<file path="config.mk">
export PLATFORM = ihp-sg13g2
export DESIGN_NAME = ram_fifo_ctrl_flat
export DESIGN_NICKNAME = d
export VERILOG_FILES = /design/src/rtl/ram_fifo_ctrl_pkg.sv /design/src/rtl/ram_fifo_ctrl_if.sv /design/src/rtl/ram_fifo_ctrl_fifo_ptr.sv /design/src/rtl/ram_fifo_ctrl.sv /design/src/flat_wrapper.sv
export SDC_FILE = /design/constraint.sdc
export NUM_CORES = 1
export LEC_CHECK = 0
export ABC_AREA = 1
export CORE_MARGIN = 22
export CORE_UTILIZATION = 45
export DETAILED_ROUTE_END_ITERATION = 10
export DONT_BUFFER_PORTS = 1
export GPL_TIMING_DRIVEN = 1
export PLACE_DENSITY = 0.61
export SYNTH_ARGS = -nofsm -noshare
export SYNTH_HDL_FRONTEND = slang
export SYNTH_SLANG_ARGS = --single-unit
</file>
<file path="constraint.sdc">
create_clock -name clk_t -period 2 [get_ports clk_t]
set_clock_uncertainty 0.2 [all_clocks]
set_input_delay 0.2 -clock clk_t [delete_from_list [all_inputs] [get_ports clk_t]]
set_output_delay 0.2 -clock clk_t [all_outputs]
set_load 0.02 [all_outputs]
</file>
<file path="src/rtl/ram_fifo_ctrl_pkg.sv">
// Shared sizing and state encoding for the RAM-backed FIFO controller.
// Widths here are the defaults picked up by the interface and the top.
package ram_fifo_ctrl_pkg;

    localparam int N     = 4;
    localparam int M     = 4;
    localparam int DEPTH = 1 << N;

    typedef enum logic {
        ST_INIT = 1'b0,
        ST_RUN  = 1'b1
    } state_t;

endpackage

</file>
<file path="src/rtl/ram_fifo_ctrl_if.sv">
// Request/response and dual-port RAM signals of the FIFO controller.
// The slave modport is the controller's view; the master modport is its environment.
interface ram_fifo_ctrl_if #(
    parameter int N = ram_fifo_ctrl_pkg::N,
    parameter int M = ram_fifo_ctrl_pkg::M
);

    logic         push;
    logic [M-1:0] push_data;
    logic         pop;
    logic [M-1:0] pop_data;
    logic         pop_valid;
    logic         full;
    logic         empty;
    logic [N:0]   count;
    logic         busy;
    logic         ram_r;
    logic         ram_w;
    logic [N-1:0] ram_address_in;
    logic [N-1:0] ram_address_out;
    logic [M-1:0] ram_d_in;
    logic [M-1:0] ram_d_out;

    modport slave (
        input  push, push_data, pop, ram_d_out,
        output pop_data, pop_valid, full, empty, count, busy,
               ram_r, ram_w, ram_address_in, ram_address_out, ram_d_in
    );

    modport master (
        output push, push_data, pop, ram_d_out,
        input  pop_data, pop_valid, full, empty, count, busy,
               ram_r, ram_w, ram_address_in, ram_address_out, ram_d_in
    );

endinterface

</file>
<file path="src/rtl/ram_fifo_ctrl_fifo_ptr.sv">
// Wrapping W-bit pointer with synchronous clear and count enable.
// Reset and clear both force zero; clear has priority over enable.
module fifo_ptr #(
    parameter int W = 4
) (
    input  logic         clk_t,
    input  logic         rst,
    input  logic         clr,
    input  logic         en,
    output logic [W-1:0] ptr
);

    localparam logic [W-1:0] PTR_ONE = {{(W-1){1'b0}}, 1'b1};

    logic [W-1:0] ptr_q;
    logic [W-1:0] ptr_d;

    always_comb begin
        ptr_d = ptr_q;
        if (clr) begin
            ptr_d = '0;
        end else if (en) begin
            ptr_d = ptr_q + PTR_ONE;
        end
    end

    always_ff @(posedge clk_t) begin
        if (rst) begin
            ptr_q <= '0;
        end else begin
            ptr_q <= ptr_d;
        end
    end

    assign ptr = ptr_q;

endmodule

</file>
<file path="src/rtl/ram_fifo_ctrl.sv">
// FIFO controller over an external dual-port RAM: zero-fills the RAM after reset,
// then queues pushes and issues reads whose data returns two cycles after the pop.
module ram_fifo_ctrl #(
    parameter int N = ram_fifo_ctrl_pkg::N,
    parameter int M = ram_fifo_ctrl_pkg::M
) (
    input  logic           clk_t,
    input  logic           rst,
    ram_fifo_ctrl_if.slave bus
);

    import ram_fifo_ctrl_pkg::*;

    localparam logic [N:0] CNT_ONE = {{N{1'b0}}, 1'b1};
    localparam logic [N:0] CNT_MAX = {1'b1, {N{1'b0}}};

    state_t       state_q, state_d;
    logic         busy_q, busy_d;
    logic         ram_w_q, ram_w_d;
    logic         ram_r_q, ram_r_d;
    logic [N-1:0] ram_addr_in_q, ram_addr_in_d;
    logic [N-1:0] ram_addr_out_q, ram_addr_out_d;
    logic [M-1:0] ram_d_in_q, ram_d_in_d;
    logic [M-1:0] pop_data_q, pop_data_d;
    logic         pop_valid_q, pop_valid_d;
    logic [N:0]   count_q, count_d;
    logic         full_q, full_d;
    logic         empty_q, empty_d;

    logic [N-1:0] wr_ptr;
    logic [N-1:0] rd_ptr;
    logic [N-1:0] init_ptr;
    logic         push_acc;
    logic         pop_acc;
    logic         in_init;

    assign in_init  = (state_q == ST_INIT);
    // Full/empty are the registered flags, so a push+pop pair on a full FIFO
    // only accepts the pop and on an empty FIFO only accepts the push.
    assign push_acc = (state_q == ST_RUN) && bus.push && !full_q;
    assign pop_acc  = (state_q == ST_RUN) && bus.pop && !empty_q;

    fifo_ptr #(.W(N)) u_wr_ptr (
        .clk_t (clk_t),
        .rst   (rst),
        .clr   (in_init),
        .en    (push_acc),
        .ptr   (wr_ptr)
    );

    fifo_ptr #(.W(N)) u_rd_ptr (
        .clk_t (clk_t),
        .rst   (rst),
        .clr   (in_init),
        .en    (pop_acc),
        .ptr   (rd_ptr)
    );

    fifo_ptr #(.W(N)) u_init_ptr (
        .clk_t (clk_t),
        .rst   (rst),
        .clr   (!in_init),
        .en    (in_init),
        .ptr   (init_ptr)
    );

    always_comb begin
        state_d        = state_q;
        // busy lags the state by one cycle so it covers the final init write
        busy_d         = in_init;
        ram_w_d        = 1'b0;
        ram_r_d        = 1'b0;
        ram_addr_in_d  = ram_addr_in_q;
        ram_addr_out_d = ram_addr_out_q;
        ram_d_in_d     = ram_d_in_q;
        pop_valid_d    = ram_r_q;
        pop_data_d     = pop_data_q;
        count_d        = count_q;

        if (ram_r_q) begin
            pop_data_d = bus.ram_d_out;
        end

        case (state_q)
            ST_INIT: begin
                ram_w_d       = 1'b1;
                ram_addr_in_d = init_ptr;
                ram_d_in_d    = '0;
                if (init_ptr == '1) begin
                    state_d = ST_RUN;
                end
            end
            ST_RUN: begin
                if (push_acc) begin
                    ram_w_d       = 1'b1;
                    ram_addr_in_d = wr_ptr;
                    ram_d_in_d    = bus.push_data;
                end
                if (pop_acc) begin
                    ram_r_d        = 1'b1;
                    ram_addr_out_d = rd_ptr;
                end
            end
            default: begin
                state_d = ST_INIT;
            end
        endcase

        case ({push_acc, pop_acc})
            2'b10:   count_d = count_q + CNT_ONE;
            2'b01:   count_d = count_q - CNT_ONE;
            default: count_d = count_q;
        endcase

        full_d  = (count_d == CNT_MAX);
        empty_d = (count_d == '0);
    end

    always_ff @(posedge clk_t) begin
        if (rst) begin
            state_q        <= ST_INIT;
            busy_q         <= 1'b1;
            ram_w_q        <= 1'b0;
            ram_r_q        <= 1'b0;
            ram_addr_in_q  <= '0;
            ram_addr_out_q <= '0;
            ram_d_in_q     <= '0;
            pop_data_q     <= '0;
            pop_valid_q    <= 1'b0;
            count_q        <= '0;
            full_q         <= 1'b0;
            empty_q        <= 1'b1;
        end else begin
            state_q        <= state_d;
            busy_q         <= busy_d;
            ram_w_q        <= ram_w_d;
            ram_r_q        <= ram_r_d;
            ram_addr_in_q  <= ram_addr_in_d;
            ram_addr_out_q <= ram_addr_out_d;
            ram_d_in_q     <= ram_d_in_d;
            pop_data_q     <= pop_data_d;
            pop_valid_q    <= pop_valid_d;
            count_q        <= count_d;
            full_q         <= full_d;
            empty_q        <= empty_d;
        end
    end

    assign bus.busy            = busy_q;
    assign bus.ram_w           = ram_w_q;
    assign bus.ram_r           = ram_r_q;
    assign bus.ram_address_in  = ram_addr_in_q;
    assign bus.ram_address_out = ram_addr_out_q;
    assign bus.ram_d_in        = ram_d_in_q;
    assign bus.pop_data        = pop_data_q;
    assign bus.pop_valid       = pop_valid_q;
    assign bus.count           = count_q;
    assign bus.full            = full_q;
    assign bus.empty           = empty_q;

endmodule
</file>
<file path="src/flat_wrapper.sv">
// flat-port wrapper written by rule: the top's interface ports become plain ports
module ram_fifo_ctrl_flat import ram_fifo_ctrl_pkg::*;
#(
    parameter int N = ram_fifo_ctrl_pkg::N,
    parameter int M = ram_fifo_ctrl_pkg::M
)
  (clk_t, rst, bus_push, bus_push_data, bus_pop, bus_ram_d_out, bus_pop_data, bus_pop_valid, bus_full, bus_empty, bus_count, bus_busy, bus_ram_r, bus_ram_w, bus_ram_address_in, bus_ram_address_out, bus_ram_d_in);
  ram_fifo_ctrl_if #(.N(N), .M(M)) bus_i ();
  input  logic clk_t;
  input  logic rst;
  input wire logic [$bits(bus_i.push)-1:0] bus_push;
  input wire logic [$bits(bus_i.push_data)-1:0] bus_push_data;
  input wire logic [$bits(bus_i.pop)-1:0] bus_pop;
  input wire logic [$bits(bus_i.ram_d_out)-1:0] bus_ram_d_out;
  output wire logic [$bits(bus_i.pop_data)-1:0] bus_pop_data;
  output wire logic [$bits(bus_i.pop_valid)-1:0] bus_pop_valid;
  output wire logic [$bits(bus_i.full)-1:0] bus_full;
  output wire logic [$bits(bus_i.empty)-1:0] bus_empty;
  output wire logic [$bits(bus_i.count)-1:0] bus_count;
  output wire logic [$bits(bus_i.busy)-1:0] bus_busy;
  output wire logic [$bits(bus_i.ram_r)-1:0] bus_ram_r;
  output wire logic [$bits(bus_i.ram_w)-1:0] bus_ram_w;
  output wire logic [$bits(bus_i.ram_address_in)-1:0] bus_ram_address_in;
  output wire logic [$bits(bus_i.ram_address_out)-1:0] bus_ram_address_out;
  output wire logic [$bits(bus_i.ram_d_in)-1:0] bus_ram_d_in;
  assign bus_i.push = bus_push;
  assign bus_i.push_data = bus_push_data;
  assign bus_i.pop = bus_pop;
  assign bus_i.ram_d_out = bus_ram_d_out;
  assign bus_pop_data = bus_i.pop_data;
  assign bus_pop_valid = bus_i.pop_valid;
  assign bus_full = bus_i.full;
  assign bus_empty = bus_i.empty;
  assign bus_count = bus_i.count;
  assign bus_busy = bus_i.busy;
  assign bus_ram_r = bus_i.ram_r;
  assign bus_ram_w = bus_i.ram_w;
  assign bus_ram_address_in = bus_i.ram_address_in;
  assign bus_ram_address_out = bus_i.ram_address_out;
  assign bus_ram_d_in = bus_i.ram_d_in;
  ram_fifo_ctrl #(.N(N), .M(M)) u_core (.clk_t(clk_t), .rst(rst), .bus(bus_i));
endmodule
</file>
## After elaboration in Yosys (flattened, before gate mapping)

Cells that the tools add are included.

| operators by class | value |
|---|---|
| eq/ne operators | 5 |
| reduce and logical (&&, ||, !) cells | 10 |
| shift operators | 0 |
| multiplexer cells | 10 |
| divide/modulo/power cells | 0 |
| bitwise logic cells | 1 |
| $lt $le $gt $ge | 0 |
| $add $sub $neg | 5 |
| multipliers | 0 |

Operator list:

| operator | number |
|---|---|
| $pmux W4 S2 | 2 |
| $add A4 B1 Y4 const B | 3 |
| $pmux W5 S2 | 1 |
| $mux W4 | 2 |
| $add A5 B1 Y5 const B | 1 |
| $eq A5 B5 Y1 const B | 1 |
| $logic_not A5 Y1 | 1 |
| $sub A5 B1 Y5 const B | 1 |
| $eq A4 B4 Y1 const B | 1 |
| $logic_and A1 B1 Y1 | 4 |
| $mux W1 | 4 |
| $reduce_or A2 Y1 | 2 |
| $eq A2 B1 Y1 const B | 1 |
| $eq A2 B2 Y1 const B | 1 |
| $logic_not A1 Y1 | 2 |
| $ne A2 B2 Y1 const B | 1 |
| $pmux W1 S2 | 1 |
| $reduce_and A2 Y1 | 1 |
| $not A1 Y1 | 1 |

| storage, ports and cells | value |
|---|---|
| output and inout port bits | 27 |
| word-level logic and storage cells | 46 |
| latch bits | 0 |
| bits in registers | 40 |
| memory bits (read-only) | 0 |
| RAM bits | 0 |
| memories kept | 0 |

## Logic depth before layout (Yosys ltp)

Gate-level depths: netlist (run 1).

| depth | value |
|---|---|
| word-level depth | 5 |
| mapped depth | 14 |
| gate-level depth less buffers | 12 |

## Modules after synthesis

Synthesis (run 1) repeated with hierarchy kept, for this count alone.

| unflattened totals | value |
|---|---|
| cells, all modules | 210 |
| area, all modules | 3499.7 um^2 |

Modules (own cells, without submodules):

| module | instances | sequential area each (um^2) | area each (um^2) | cells each |
|---|---|---|---|---|
| ram_fifo_ctrl | 1 | 1371.7 | 2465.5 | 153 |
| fifo_ptr | 3 | 196.0 | 344.7 | 19 |

## Least setup slack after synthesis (run 1)

OpenSTA, ideal clock, no wires.

| path | value |
|---|---|
| path kind | reg-to-reg |
| start | register u_core.state_q |
| end | register u_core.empty_q (netlist: u_core.bus.empty) |
| setup time | 0.121 ns |
| period minus slack after synthesis | 1.387 ns |
| slack | 0.613 ns |
| data arrival time | 1.066 ns |
| stages on the path, launching flop included | 13 |
| cells stage by stage | dfrbpq_1 > buf_8 > nand2_2 > nor2b_2 > buf_8 > nand2_2 > nor2_2 > a21oi_2 > o21ai_1 > xnor2_1 > nor2_1 > nand3_1 > nand2_1 |

| between the ends | value |
|---|---|
| word-level cells in the longest chain between the ends | 5 |

Ends and longest elaborated chain:

| what | line | text |
|---|---|---|
| start: declaration | ram_fifo_ctrl.sv:17 | `state_t state_q, state_d;` |
| start signal: assignment | ram_fifo_ctrl.sv:134 | `state_q <= state_d;` |
| $logic_and A1 B1 Y1 (on tied branches) (2 in a row) | ram_fifo_ctrl.sv:41, ram_fifo_ctrl.sv:40 |  |
| $eq A2 B1 Y1 / $eq A2 B2 Y1 (equally long branches) | ram_fifo_ctrl.sv:109 | `case ({push_acc, pop_acc})` |
| $pmux W5 S2 * | ram_fifo_ctrl.sv:109 |  |
| $logic_not A5 Y1 * | ram_fifo_ctrl.sv:116 | `empty_d = (count_d == '0);` |
| end signal: assignment | ram_fifo_ctrl.sv:145 | `empty_q <= empty_d;` |
| end: declaration | ram_fifo_ctrl.sv:28 | `logic empty_q, empty_d;` |

Mark *: on every way between the ends. The rest lies on a longest branch, timed or not.
A chain may end at the register's enable or synchronous reset.

## Worst setup path after layout (run 1)

| path | value |
|---|---|
| start | input rst |
| end | register u_core.u_wr_ptr.ptr_q[2] (netlist: u_core.u_wr_ptr.ptr[2]) |

| between the ends | value |
|---|---|
| word-level cells in the longest chain between the ends | 1 |

Ends and longest elaborated chain:

| what | line | text |
|---|---|---|
| start: declaration | flat_wrapper.sv:10 | `input logic rst;` |
| $reduce_or A2 Y1 (no source line) | n/a |  |
| end signal: assignment | ram_fifo_ctrl_fifo_ptr.sv:31 | `ptr_q <= ptr_d;` |
| end: declaration | ram_fifo_ctrl_fifo_ptr.sv:15 | `logic [W-1:0] ptr_q;` |

Every way passes these cells.

==> results of run 1 <==
[layer usage]
| metal | global-route usage [%] | part of all wire, % |
|---|---|---|
| Metal5 | 0 | 0 |
| Metal2 | 13.2 | 55 |
| Metal3 | 7.24 | 43 |
| Metal4 | 0 | 1.5 |
[report_power, final]
part           internal [W]  switching, W
Clock              0.000165      0.000170
Sequential          0.00108    0.00000573
Combinational     0.0000149     0.0000211
Total               0.00126      0.000197
[through the flow]
step	utilization, %	power, W	instances
floorplan	-	0.00112	242
finish	54.4	0.00146	262
detailed placement	50.3	0.00112	242
global placement	50.3	0.00112	242
CTS	54.2	0.00147	260
global route	54.4	0.00151	262
[how the worst max path moves through the flow]
stage,endpoint,start,cells past startpoint,slack [ns]
after floorplan,u_core.bus.empty,u_core.state_q,12,0.61
after global placement,u_core.bus.empty,u_core.state_q,9,0.47
after detailed placement,u_core.bus.empty,u_core.state_q,10,0.42
after CTS,u_core.u_wr_ptr.ptr[2],rst,6,0.36
after global routing,u_core.u_wr_ptr.ptr[1],rst,8,0.16
final,u_core.u_wr_ptr.ptr[2],rst,8,0.27
[flip-flops by register name, indices dropped and copies added (netlist names)]
| signal | count |
|---|---|
| u_core.bus.ram_address_out | 4 |
| u_core.bus.busy | 1 |
| u_core.bus.ram_d_in | 4 |
| u_core.bus.full | 1 |
| u_core.u_rd_ptr.ptr | 4 |
| u_core.bus.pop_valid | 1 |
| u_core.bus.ram_r | 1 |
| u_core.u_wr_ptr.ptr | 4 |
| u_core.bus.pop_data | 4 |
| u_core.u_init_ptr.ptr | 4 |
| u_core.state_q | 1 |
| u_core.bus.count | 5 |
| u_core.bus.ram_w | 1 |
| u_core.bus.empty | 1 |
| u_core.bus.ram_address_in | 4 |
[cell usage in the layout, fill, tap and decap left out]
cell type / n
o21ai_1: 13
a21oi_2: 1
a21oi_1: 16
buf_4: 9
nand3_1: 8
tiehi: 40
nand2_1: 22
nor2_2: 2
nor2_1: 28
dfrbpq_1: 40
nand4_1: 1
a22oi_1: 4
nor2b_1: 3
dlygate4sd3_1: 9
nand2_2: 4
inv_2: 1
and2_1: 1
nand3b_1: 1
inv_1: 31
and3_1: 1
buf_2: 1
xnor2_1: 3
nor3_1: 12
nor2b_2: 1
nand2b_1: 1
buf_1: 7
mux2_1: 2
[layout make-up]
type / instances / area, sq um
Multi-Input combinational cell: 124 / 1100
Tie cell: 40 / 290
Sequential cell: 40 / 1960
Clock buffer: 9 / 131
Inverter: 32 / 176
Fill cell: 418 / 3240
Timing Repair Buffer: 17 / 207
[kinds of logic after synthesis]
logic type / Yosys count
AND/OR/NAND/NOR: 85
AO/OA/AOI/OAI: 34
flip-flops: 40
XOR/XNOR: 3
multiplexers: 2
other: 1
buffers and inverters: 38
[what timing repair did]
action | in CTS | in global routing
gates resized for setup | 0 | 0
setup buffers | 0 | 0
hold buffers | 9 | 0
endpoints found under the hold margin | 21 | 0
==> flow_summary.json, run 1 <==
{
  "status": "completed",
  "gp_congestion": 0.507,
  "r2r_slack_ns": 0.40,
  "overflow": 0,
  "wl_per_cell_microns": 21.4,
  "metal4_length_microns": 82,
  "dieArea_sq_um": 16900,
  "path_buf_inv": 6,
  "cts_buffer_depth": 2,
  "nWellTaps": 0,
  "metal2_length_microns": 3100,
  "drive_above_1_share_pct": 7.25,
  "period_minus_slack_ns": 1.73,
  "crit_top_cell": "buf_1",
  "crit_slowest_cell": "dlygate4sd3_1",
  "synthToLayoutAreaGrowth_pct": 16.4,
  "synth.most_common_cell": "dfrbpq_1",
  "hold_class": "flop to flop",
  "placed_area_sq_um": 3580,
  "synth_compound_area_share_pct": 9.66,
  "r2r-start": "u_core.state_q",
  "peakVddDrop_v": 0.00179,
  "post-place-ws_ns": 0.416,
  "power_density_nw_per_um2": 377,
  "max_stage_delay_ns": 0.36,
  "worstSetupEndpointType": "flop",
  "antenna_cells": 0,
  "synth_area_leaders": "dfrbpq_1 (59%), nor2_1 (6.1%), inv_1 (5.1%)",
  "grtUsageTotal_pct": 4.91,
  "drc": 0,
  "whs_ns": 0.102,
  "vias": 1358,
  "die_h_microns": 130,
  "dp_hpwl_microns": 4390,
  "worstMarginPinSlew_ns": 0.224,
  "rsz0062_at_grt": "false",
  "grt_pass1_vias": 1391,
  "setup_tns_ns": 0,
  "root_buffer": "buf_4",
  "min_period_over_period_pct": 86.6,
  "boundaryPins": 39,
  "wl_metal3_microns": 2410,
  "muxShareOfSynthArea_pct": 1.09,
  "antenna_found_initial": 0,
  "crit_chain": "dlygate4sd3_1, buf_1, buf_1, inv_1, buf_1, nand2_1, buf_1, nor3_1",
  "synth.avg_cell_area_sq_um": 16.4,
  "fmax_mhz": 578,
  "synth_seq_cells": 40,
  "fin_ws_ns": 0.269,
  "p_leak_nw": 213,
  "syn_area_sq_um": 3320,
  "yosysTopAreaCellShare_pct": 59.0,
  "cts_num_sinks": 40,
  "final_cell_area_sq_um": 3870,
  "numCtsBuffers": 9,
  "maxCapViolations": 0,
  "r2r-end": "u_core.bus.empty",
  "synth.distinct_cells": 25,
  "setup_viol": 0,
  "vias_per_cell": 5.18,
  "holdPathEnd": "u_core.bus.pop_data[2]",
  "synth_common_cells": "dfrbpq_1 (40), inv_1 (31), nor2_1 (28), nand2_1 (22), a21oi_1 (16)",
  "worstPathMaxFanout": 8,
  "synth_top_cell_by_area": "dfrbpq_1",
  "hold_start": "u_core.bus.ram_r",
  "grt_pass1_wl_microns": 8970,
  "startpoint_type": "primary input",
  "cts_tree": "built",
  "crit_type": "primary input to flop",
  "dr.first_iter.drc_count": 55,
  "die_w_microns": 130,
  "drv_fanout": 0,
  "finalHoldViolCount": 0,
  "cp.arrival_ns": 1.62,
  "grt_max_degree": 15,
  "wl_microns": 5600,
  "worst_r2r_path_depth": 10,
  "synth_ff_type": "dfrbpq_1",
  "drtAntennaViolNets": 0,
  "first_pass_iters": 4,
  "clock_latency_ns": 0.23,
  "synth-simple-area-share_pct": 21.2,
  "crit_family": "buffers and inverters",
  "core_sq_um": 7110,
  "relSlewSlack_pct": 91.1,
  "critPathRequiredTime_ns": 1.89,
  "maxSlewViolCount": 0,
  "rows": 22,
  "holdPathStages": 1,
  "nets": 276,
  "initial_core_util_pct": 46.8,
  "htreeDepth": 3,
  "synth-xor-area-share_pct": 1.31,
  "ys_seq_area_share_pct": 59.0,
  "ys.warnings.count": 1,
  "path_clk_slew_ns": 0.04,
  "synthCells": 203,
  "port_buffers": 0,
  "synth_comb_area_leader": "simple AND/OR/NAND/NOR gates"
}
(Power assumes the default switching activity.)
==> run 2: changes to the inputs <==
CORE_UTILIZATION = 60   (was 45)
PLACE_DENSITY = 0.79   (was 0.61)
==> run 2 against run 1 <==
Against the previous run:
- count of clock-buffer cells in the layout unchanged
- sequential share of layout area about the same
- cell area about the same
- global-route usage up 0.81 points
- first-iteration DRC count down 9.1%
- core utilization up 18 points
- total power down 0.17%
- maximum frequency up 7.9%
- worst hold slack worse by 0.0032 ns
- flip-flop and latch count unchanged
- register-to-register slack about the same
- critical path type unchanged
- highest routed layer unchanged
==> flow_summary.json, run 2 (same netlist as run 1, synthesis figures left out) <==
{
  "drtAntennaViolNets": 0,
  "worstMarginPinSlew_ns": 0.212,
  "cts_buffer_depth": 2,
  "multiInputGateArea_sq_um": 1100,
  "holdPathStages": 1,
  "maxSlewViolCount": 0,
  "drive_above_1_share_pct": 6.87,
  "dr.first_iter.drc_count": 50,
  "drv_fanout": 0,
  "dp_hpwl_microns": 4260,
  "period_minus_slack_ns": 1.60,
  "cts_num_sinks": 40,
  "maxCapViolations": 0,
  "root_buffer": "buf_4",
  "synthToLayoutAreaGrowth_pct": 16.3,
  "worstSetupEndpointType": "flop",
  "grt_pass1_vias": 1352,
  "regArea_sq_um": 1960,
  "die_w_microns": 118,
  "crit_slowest_cell": "dlygate4sd3_1",
  "nets": 276,
  "r2r-start": "u_core.state_q",
  "grtUsageTotal_pct": 5.72,
  "rows": 19,
  "metal4_length_microns": 76,
  "grt_pass1_wl_microns": 8610,
  "finalHoldViolCount": 0,
  "crit_type": "primary input to flop",
  "antenna_found_initial": 0,
  "worstPathMaxFanout": 8,
  "crit_top_cell": "buf_1",
  "first_pass_iters": 4,
  "vias": 1340,
  "final_util_pct": 72.8,
  "post_cts_resized": 0,
  "cts_tree": "built",
  "die_h_microns": 118,
  "hold_class": "flop to flop",
  "whs_ns": 0.0984,
  "overflow": 0,
  "numCtsBuffers": 9,
  "nWellTaps": 0,
  "relSlewSlack_pct": 91.5,
  "vias_per_cell": 5.11,
  "wl_per_cell_microns": 21.5,
  "p_leak_nw": 107,
  "layout_common_cells": "dfrbpq_1 (40), tiehi (40), inv_1 (31)",
  "post-cts-setup-buffers": 0,
  "drc": 0,
  "peakVddDrop_v": 0.00197,
  "power_density_nw_per_um2": 377,
  "grt_max_degree": 15,
  "cp.arrival_ns": 1.50,
  "critPathRequiredTime_ns": 1.90,
  "rsz0062_at_grt": "false",
  "startpoint_type": "primary input",
  "largest_reg_flops": 5,
  "metal2_length_microns": 3320,
  "fmax_mhz": 623,
  "wl_microns": 5640,
  "setup_viol": 0,
  "min_period_over_period_pct": 80.2,
  "hold_start": "u_core.u_init_ptr.ptr[0]",
  "setup_tns_ns": 0,
  "r2r-end": "u_core.bus.empty",
  "status": "completed",
  "setup.worst_path.start": "rst",
  "initial_core_util_pct": 62.6,
  "max_stage_delay_ns": 0.40,
  "power_w": 0.00146,
  "clock_latency_ns": 0.22,
  "htreeDepth": 3,
  "crit_chain": "dlygate4sd3_1, buf_1, inv_1, buf_1, buf_1, nand3_1, nor2_1",
  "worst_r2r_path_depth": 10,
  "wl_metal3_microns": 2240,
  "gp_congestion": 0.540,
  "port_buffers": 0,
  "core_sq_um": 5310,
  "path_clk_slew_ns": 0.04,
  "holdPathEnd": "u_core.u_init_ptr.ptr[0]",
  "dieArea_sq_um": 14000,
  "fill_cells": 245,
  "boundaryPins": 39,
  "r2r_slack_ns": 0.40,
  "antenna_cells": 0
}
-- run 2: changes by cell type in the layout (fill, tap and decap cells not counted) --
cell and delta:
buf_1 +1, buf_2 -1
-- run 2: what timing repair did --
action | 4_1_cts | 5_1_grt
endpoints found under the hold margin | 20 | 0
hold buffers | 9 | 0
setup endpoints to repair | 0 | 0
-- run 2: how the worst max path moves through the flow --
stage / endpoint / slack, ns / cells after the start
after floorplan: u_core.bus.empty / 0.61 / 12
after global placement: u_core.bus.empty / 0.50 / 10
after detailed placement: u_core.bus.empty / 0.43 / 10
after CTS: u_core.bus.empty / 0.41 / 10
after global routing: u_core.bus.empty / 0.20 / 10
final: u_core.bus.full / 0.40 / 7
-- run 2: area by class of cell --
class | count | area share (%)
Clock buffer | 9 | 3.38
Sequential cell | 40 | 50.7
Tie cell | 40 | 7.51
Multi-Input combinational cell | 124 | 28.6
Timing Repair Buffer | 17 | 5.30
Inverter | 32 | 4.55
-- run 2: worst max-delay path: cells and delay by family --
kind | cells | cell delay [ns]
buffers and inverters | 5 | 1.08
and+or+nand+nor | 2 | 0.21
-- run 2: stage by stage --
stage	worst slack, ns	std cells	instance area (sq um)
3_5_place_dp	0.430	242	3570
2_1_floorplan	0.613	242	3610
5_1_grt	0.202	262	3870
4_1_cts	0.409	260	3850
3_3_place_gp	0.505	242	3570
6_report	0.396	262	3870
-- run 2: metal layers --
metal	up-vias	part of all wire [%]	global-route usage (%)
Metal3	20	40	8.18
Metal1	765	-	-
Metal2	555	59	15.7
Metal5	-	0	0
Metal4	0	1.3	0
-- run 2: report_power, final --
group	internal, W	total [W]	switching, W
sequential	0.00108	0.00109	0.00000591
clock	0.000165	0.000331	0.000166
combinational	0.0000150	0.0000368	0.0000218
total	0.00126	0.00146	0.000194
==> run 3: changes to the inputs <==
clock period = 1.55 ns   (was 2 ns; I/O delays follow)
==> run 3 against run 2 <==
Against the previous run:
- non-clock buffer count increased by 9
- clock power is 30% higher
- critical endpoint is now u_core.bus.empty
- critical path depth up 4
- cell count rose by 3.4%
- largest cell class unchanged
- critical path type is now flop to flop
- core utilization up 1.6 points
==> flow_summary.json, run 3 (same netlist as run 1, synthesis figures left out) <==
{
  "maxSlewViolCount": 0,
  "initial_core_util_pct": 62.6,
  "grt_pass1_wl_microns": 8990,
  "wl_metal3_microns": 2340,
  "largest_reg_flops": 5,
  "rsz0062_at_grt": "true",
  "grtUsageTotal_pct": 5.90,
  "vias": 1437,
  "numCtsBuffers": 9,
  "gp_congestion": 0.548,
  "startpoint_type": "flop",
  "rows": 19,
  "worstSetupEndpointType": "flop",
  "cts_num_sinks": 40,
  "crit_family": "simple AND/OR/NAND/NOR gates",
  "antenna_found_initial": 0,
  "cts_buffer_depth": 2,
  "drtAntennaViolNets": 0,
  "wl_microns": 5580,
  "metal2_length_microns": 3110,
  "grt_pass1_vias": 1500,
  "placed_area_sq_um": 3600,
  "setup_viol": 0,
  "path_clk_slew_ns": 0.04,
  "crit_slowest_cell": "dfrbpq_2",
  "path_buf_inv": 1,
  "nWellTaps": 0,
  "peakVddDrop_v": 0.00237,
  "crit_top_cell": "nand2_2",
  "die_h_microns": 118,
  "relSlewSlack_pct": 92.9,
  "dieArea_sq_um": 14000,
  "first_pass_iters": 4,
  "dp_hpwl_microns": 3910,
  "overflow": 0,
  "drv_fanout": 0,
  "grt_max_degree": 15,
  "layout_commonest_cell": "tiehi",
  "crit_type": "flop to flop",
  "period_minus_slack_ns": 1.53,
  "synthToLayoutAreaGrowth_pct": 18.9,
  "core_sq_um": 5310,
  "wl_per_cell_microns": 20.6,
  "power_density_nw_per_um2": 476,
  "drc": 0,
  "vias_per_cell": 5.30,
  "nets": 285,
  "root_buffer": "buf_4",
  "drive_above_1_share_pct": 9.59,
  "clock_latency_ns": 0.23,
  "htreeDepth": 3,
  "min_period_over_period_pct": 98.5,
  "finalHoldViolCount": 0,
  "critPathRequiredTime_ns": 1.46,
  "cts_tree": "built",
  "status": "completed",
  "die_w_microns": 118,
  "instances_no_fill": 271,
  "worstPathMaxFanout": 6,
  "post-place-ws_ns": 0.0842,
  "antenna_cells": 0,
  "hold_class": "primary input to flop",
  "worstMarginPinSlew_ns": 0.179,
  "fmax_mhz": 655,
  "boundaryPins": 39,
  "regArea_sq_um": 1960,
  "cp.arrival_ns": 1.43,
  "dr.first_iter.drc_count": 46,
  "port_buffers": 0,
  "whs_ns": 0.0921,
  "crit_chain": "inv_2, nand3_1, nand2_2, nand2_2, a21oi_2, nand4_1, nand2_1, nand2_2, nand2_2, nand3_1, nand2_1",
  "max_stage_delay_ns": 0.19,
  "place_inst": 246,
  "maxCapViolations": 0,
  "p_leak_nw": 106,
  "layout_common_cells": "tiehi (40), dfrbpq_1 (38), inv_1 (29)",
  "metal4_length_microns": 135,
  "final_cell_area_sq_um": 3950,
  "fin_ws_ns": 0.0238,
  "setup_tns_ns": 0,
  "multiInputGateArea_sq_um": 1120,
  "fill_cells": 228
}
run 3: worst min-delay path, cell delays in order:
cell,delay (ns)
nand2_2,0.03
nor2b_2,0.04
buf_1,0.14
a21oi_1,0.09
run 3: final timing paths:
kind                     startpoint                            end  slack (ns)  cells past startpoint
min reg2reg  u_core.u_rd_ptr.ptr[2]  u_core.bus.ram_address_out[2]        0.10                      2
max                 u_core.bus.full               u_core.bus.empty        0.02                     11
max reg2reg         u_core.bus.full               u_core.bus.empty        0.02                     11
min                         bus_pop  u_core.bus.ram_address_out[2]        0.09                      4
run 3: routing by layer:
metal	global-route usage (%)	vias up	part of all wire, %
Metal5	0	-	0
Metal4	0.172	0	2.4
Metal3	8.79	29	42
Metal2	15.5	629	56
Metal1	-	779	-
run 3: layout make-up:
type | count | share of cell area, %
Tie cell | 40 | 7.35
Sequential cell | 40 | 49.7
Timing Repair Buffer | 26 | 6.89
Inverter | 32 | 4.55
Multi-Input combinational cell | 124 | 28.2
Clock buffer | 9 | 3.31
run 3: where the power goes:
part	total, W	internal, W	switching (W)
clock	0.000429	0.000212	0.000217
sequential	0.00140	0.00140	0.00000751
combinational	0.0000464	0.0000193	0.0000271
total	0.00188	0.00163	0.000251
run 3: stage by stage:
| step | utilization, % | power, W |
|---|---|---|
| 3_3_place_gp | 67.9 | 0.00145 |
| 5_1_grt | 74.4 | 0.00193 |
| 6_report | 74.4 | 0.00188 |
| 3_5_place_dp | 67.9 | 0.00145 |
| 4_1_cts | 73.1 | 0.00189 |
| 2_1_floorplan | - | 0.00144 |
run 3: what timing repair did:
action,CTS,global route
setup buffers,0,5
endpoints found under the setup margin,0,18
resized for setup,0,8
hold endpoints to repair,24,0
hold buffers,9,0
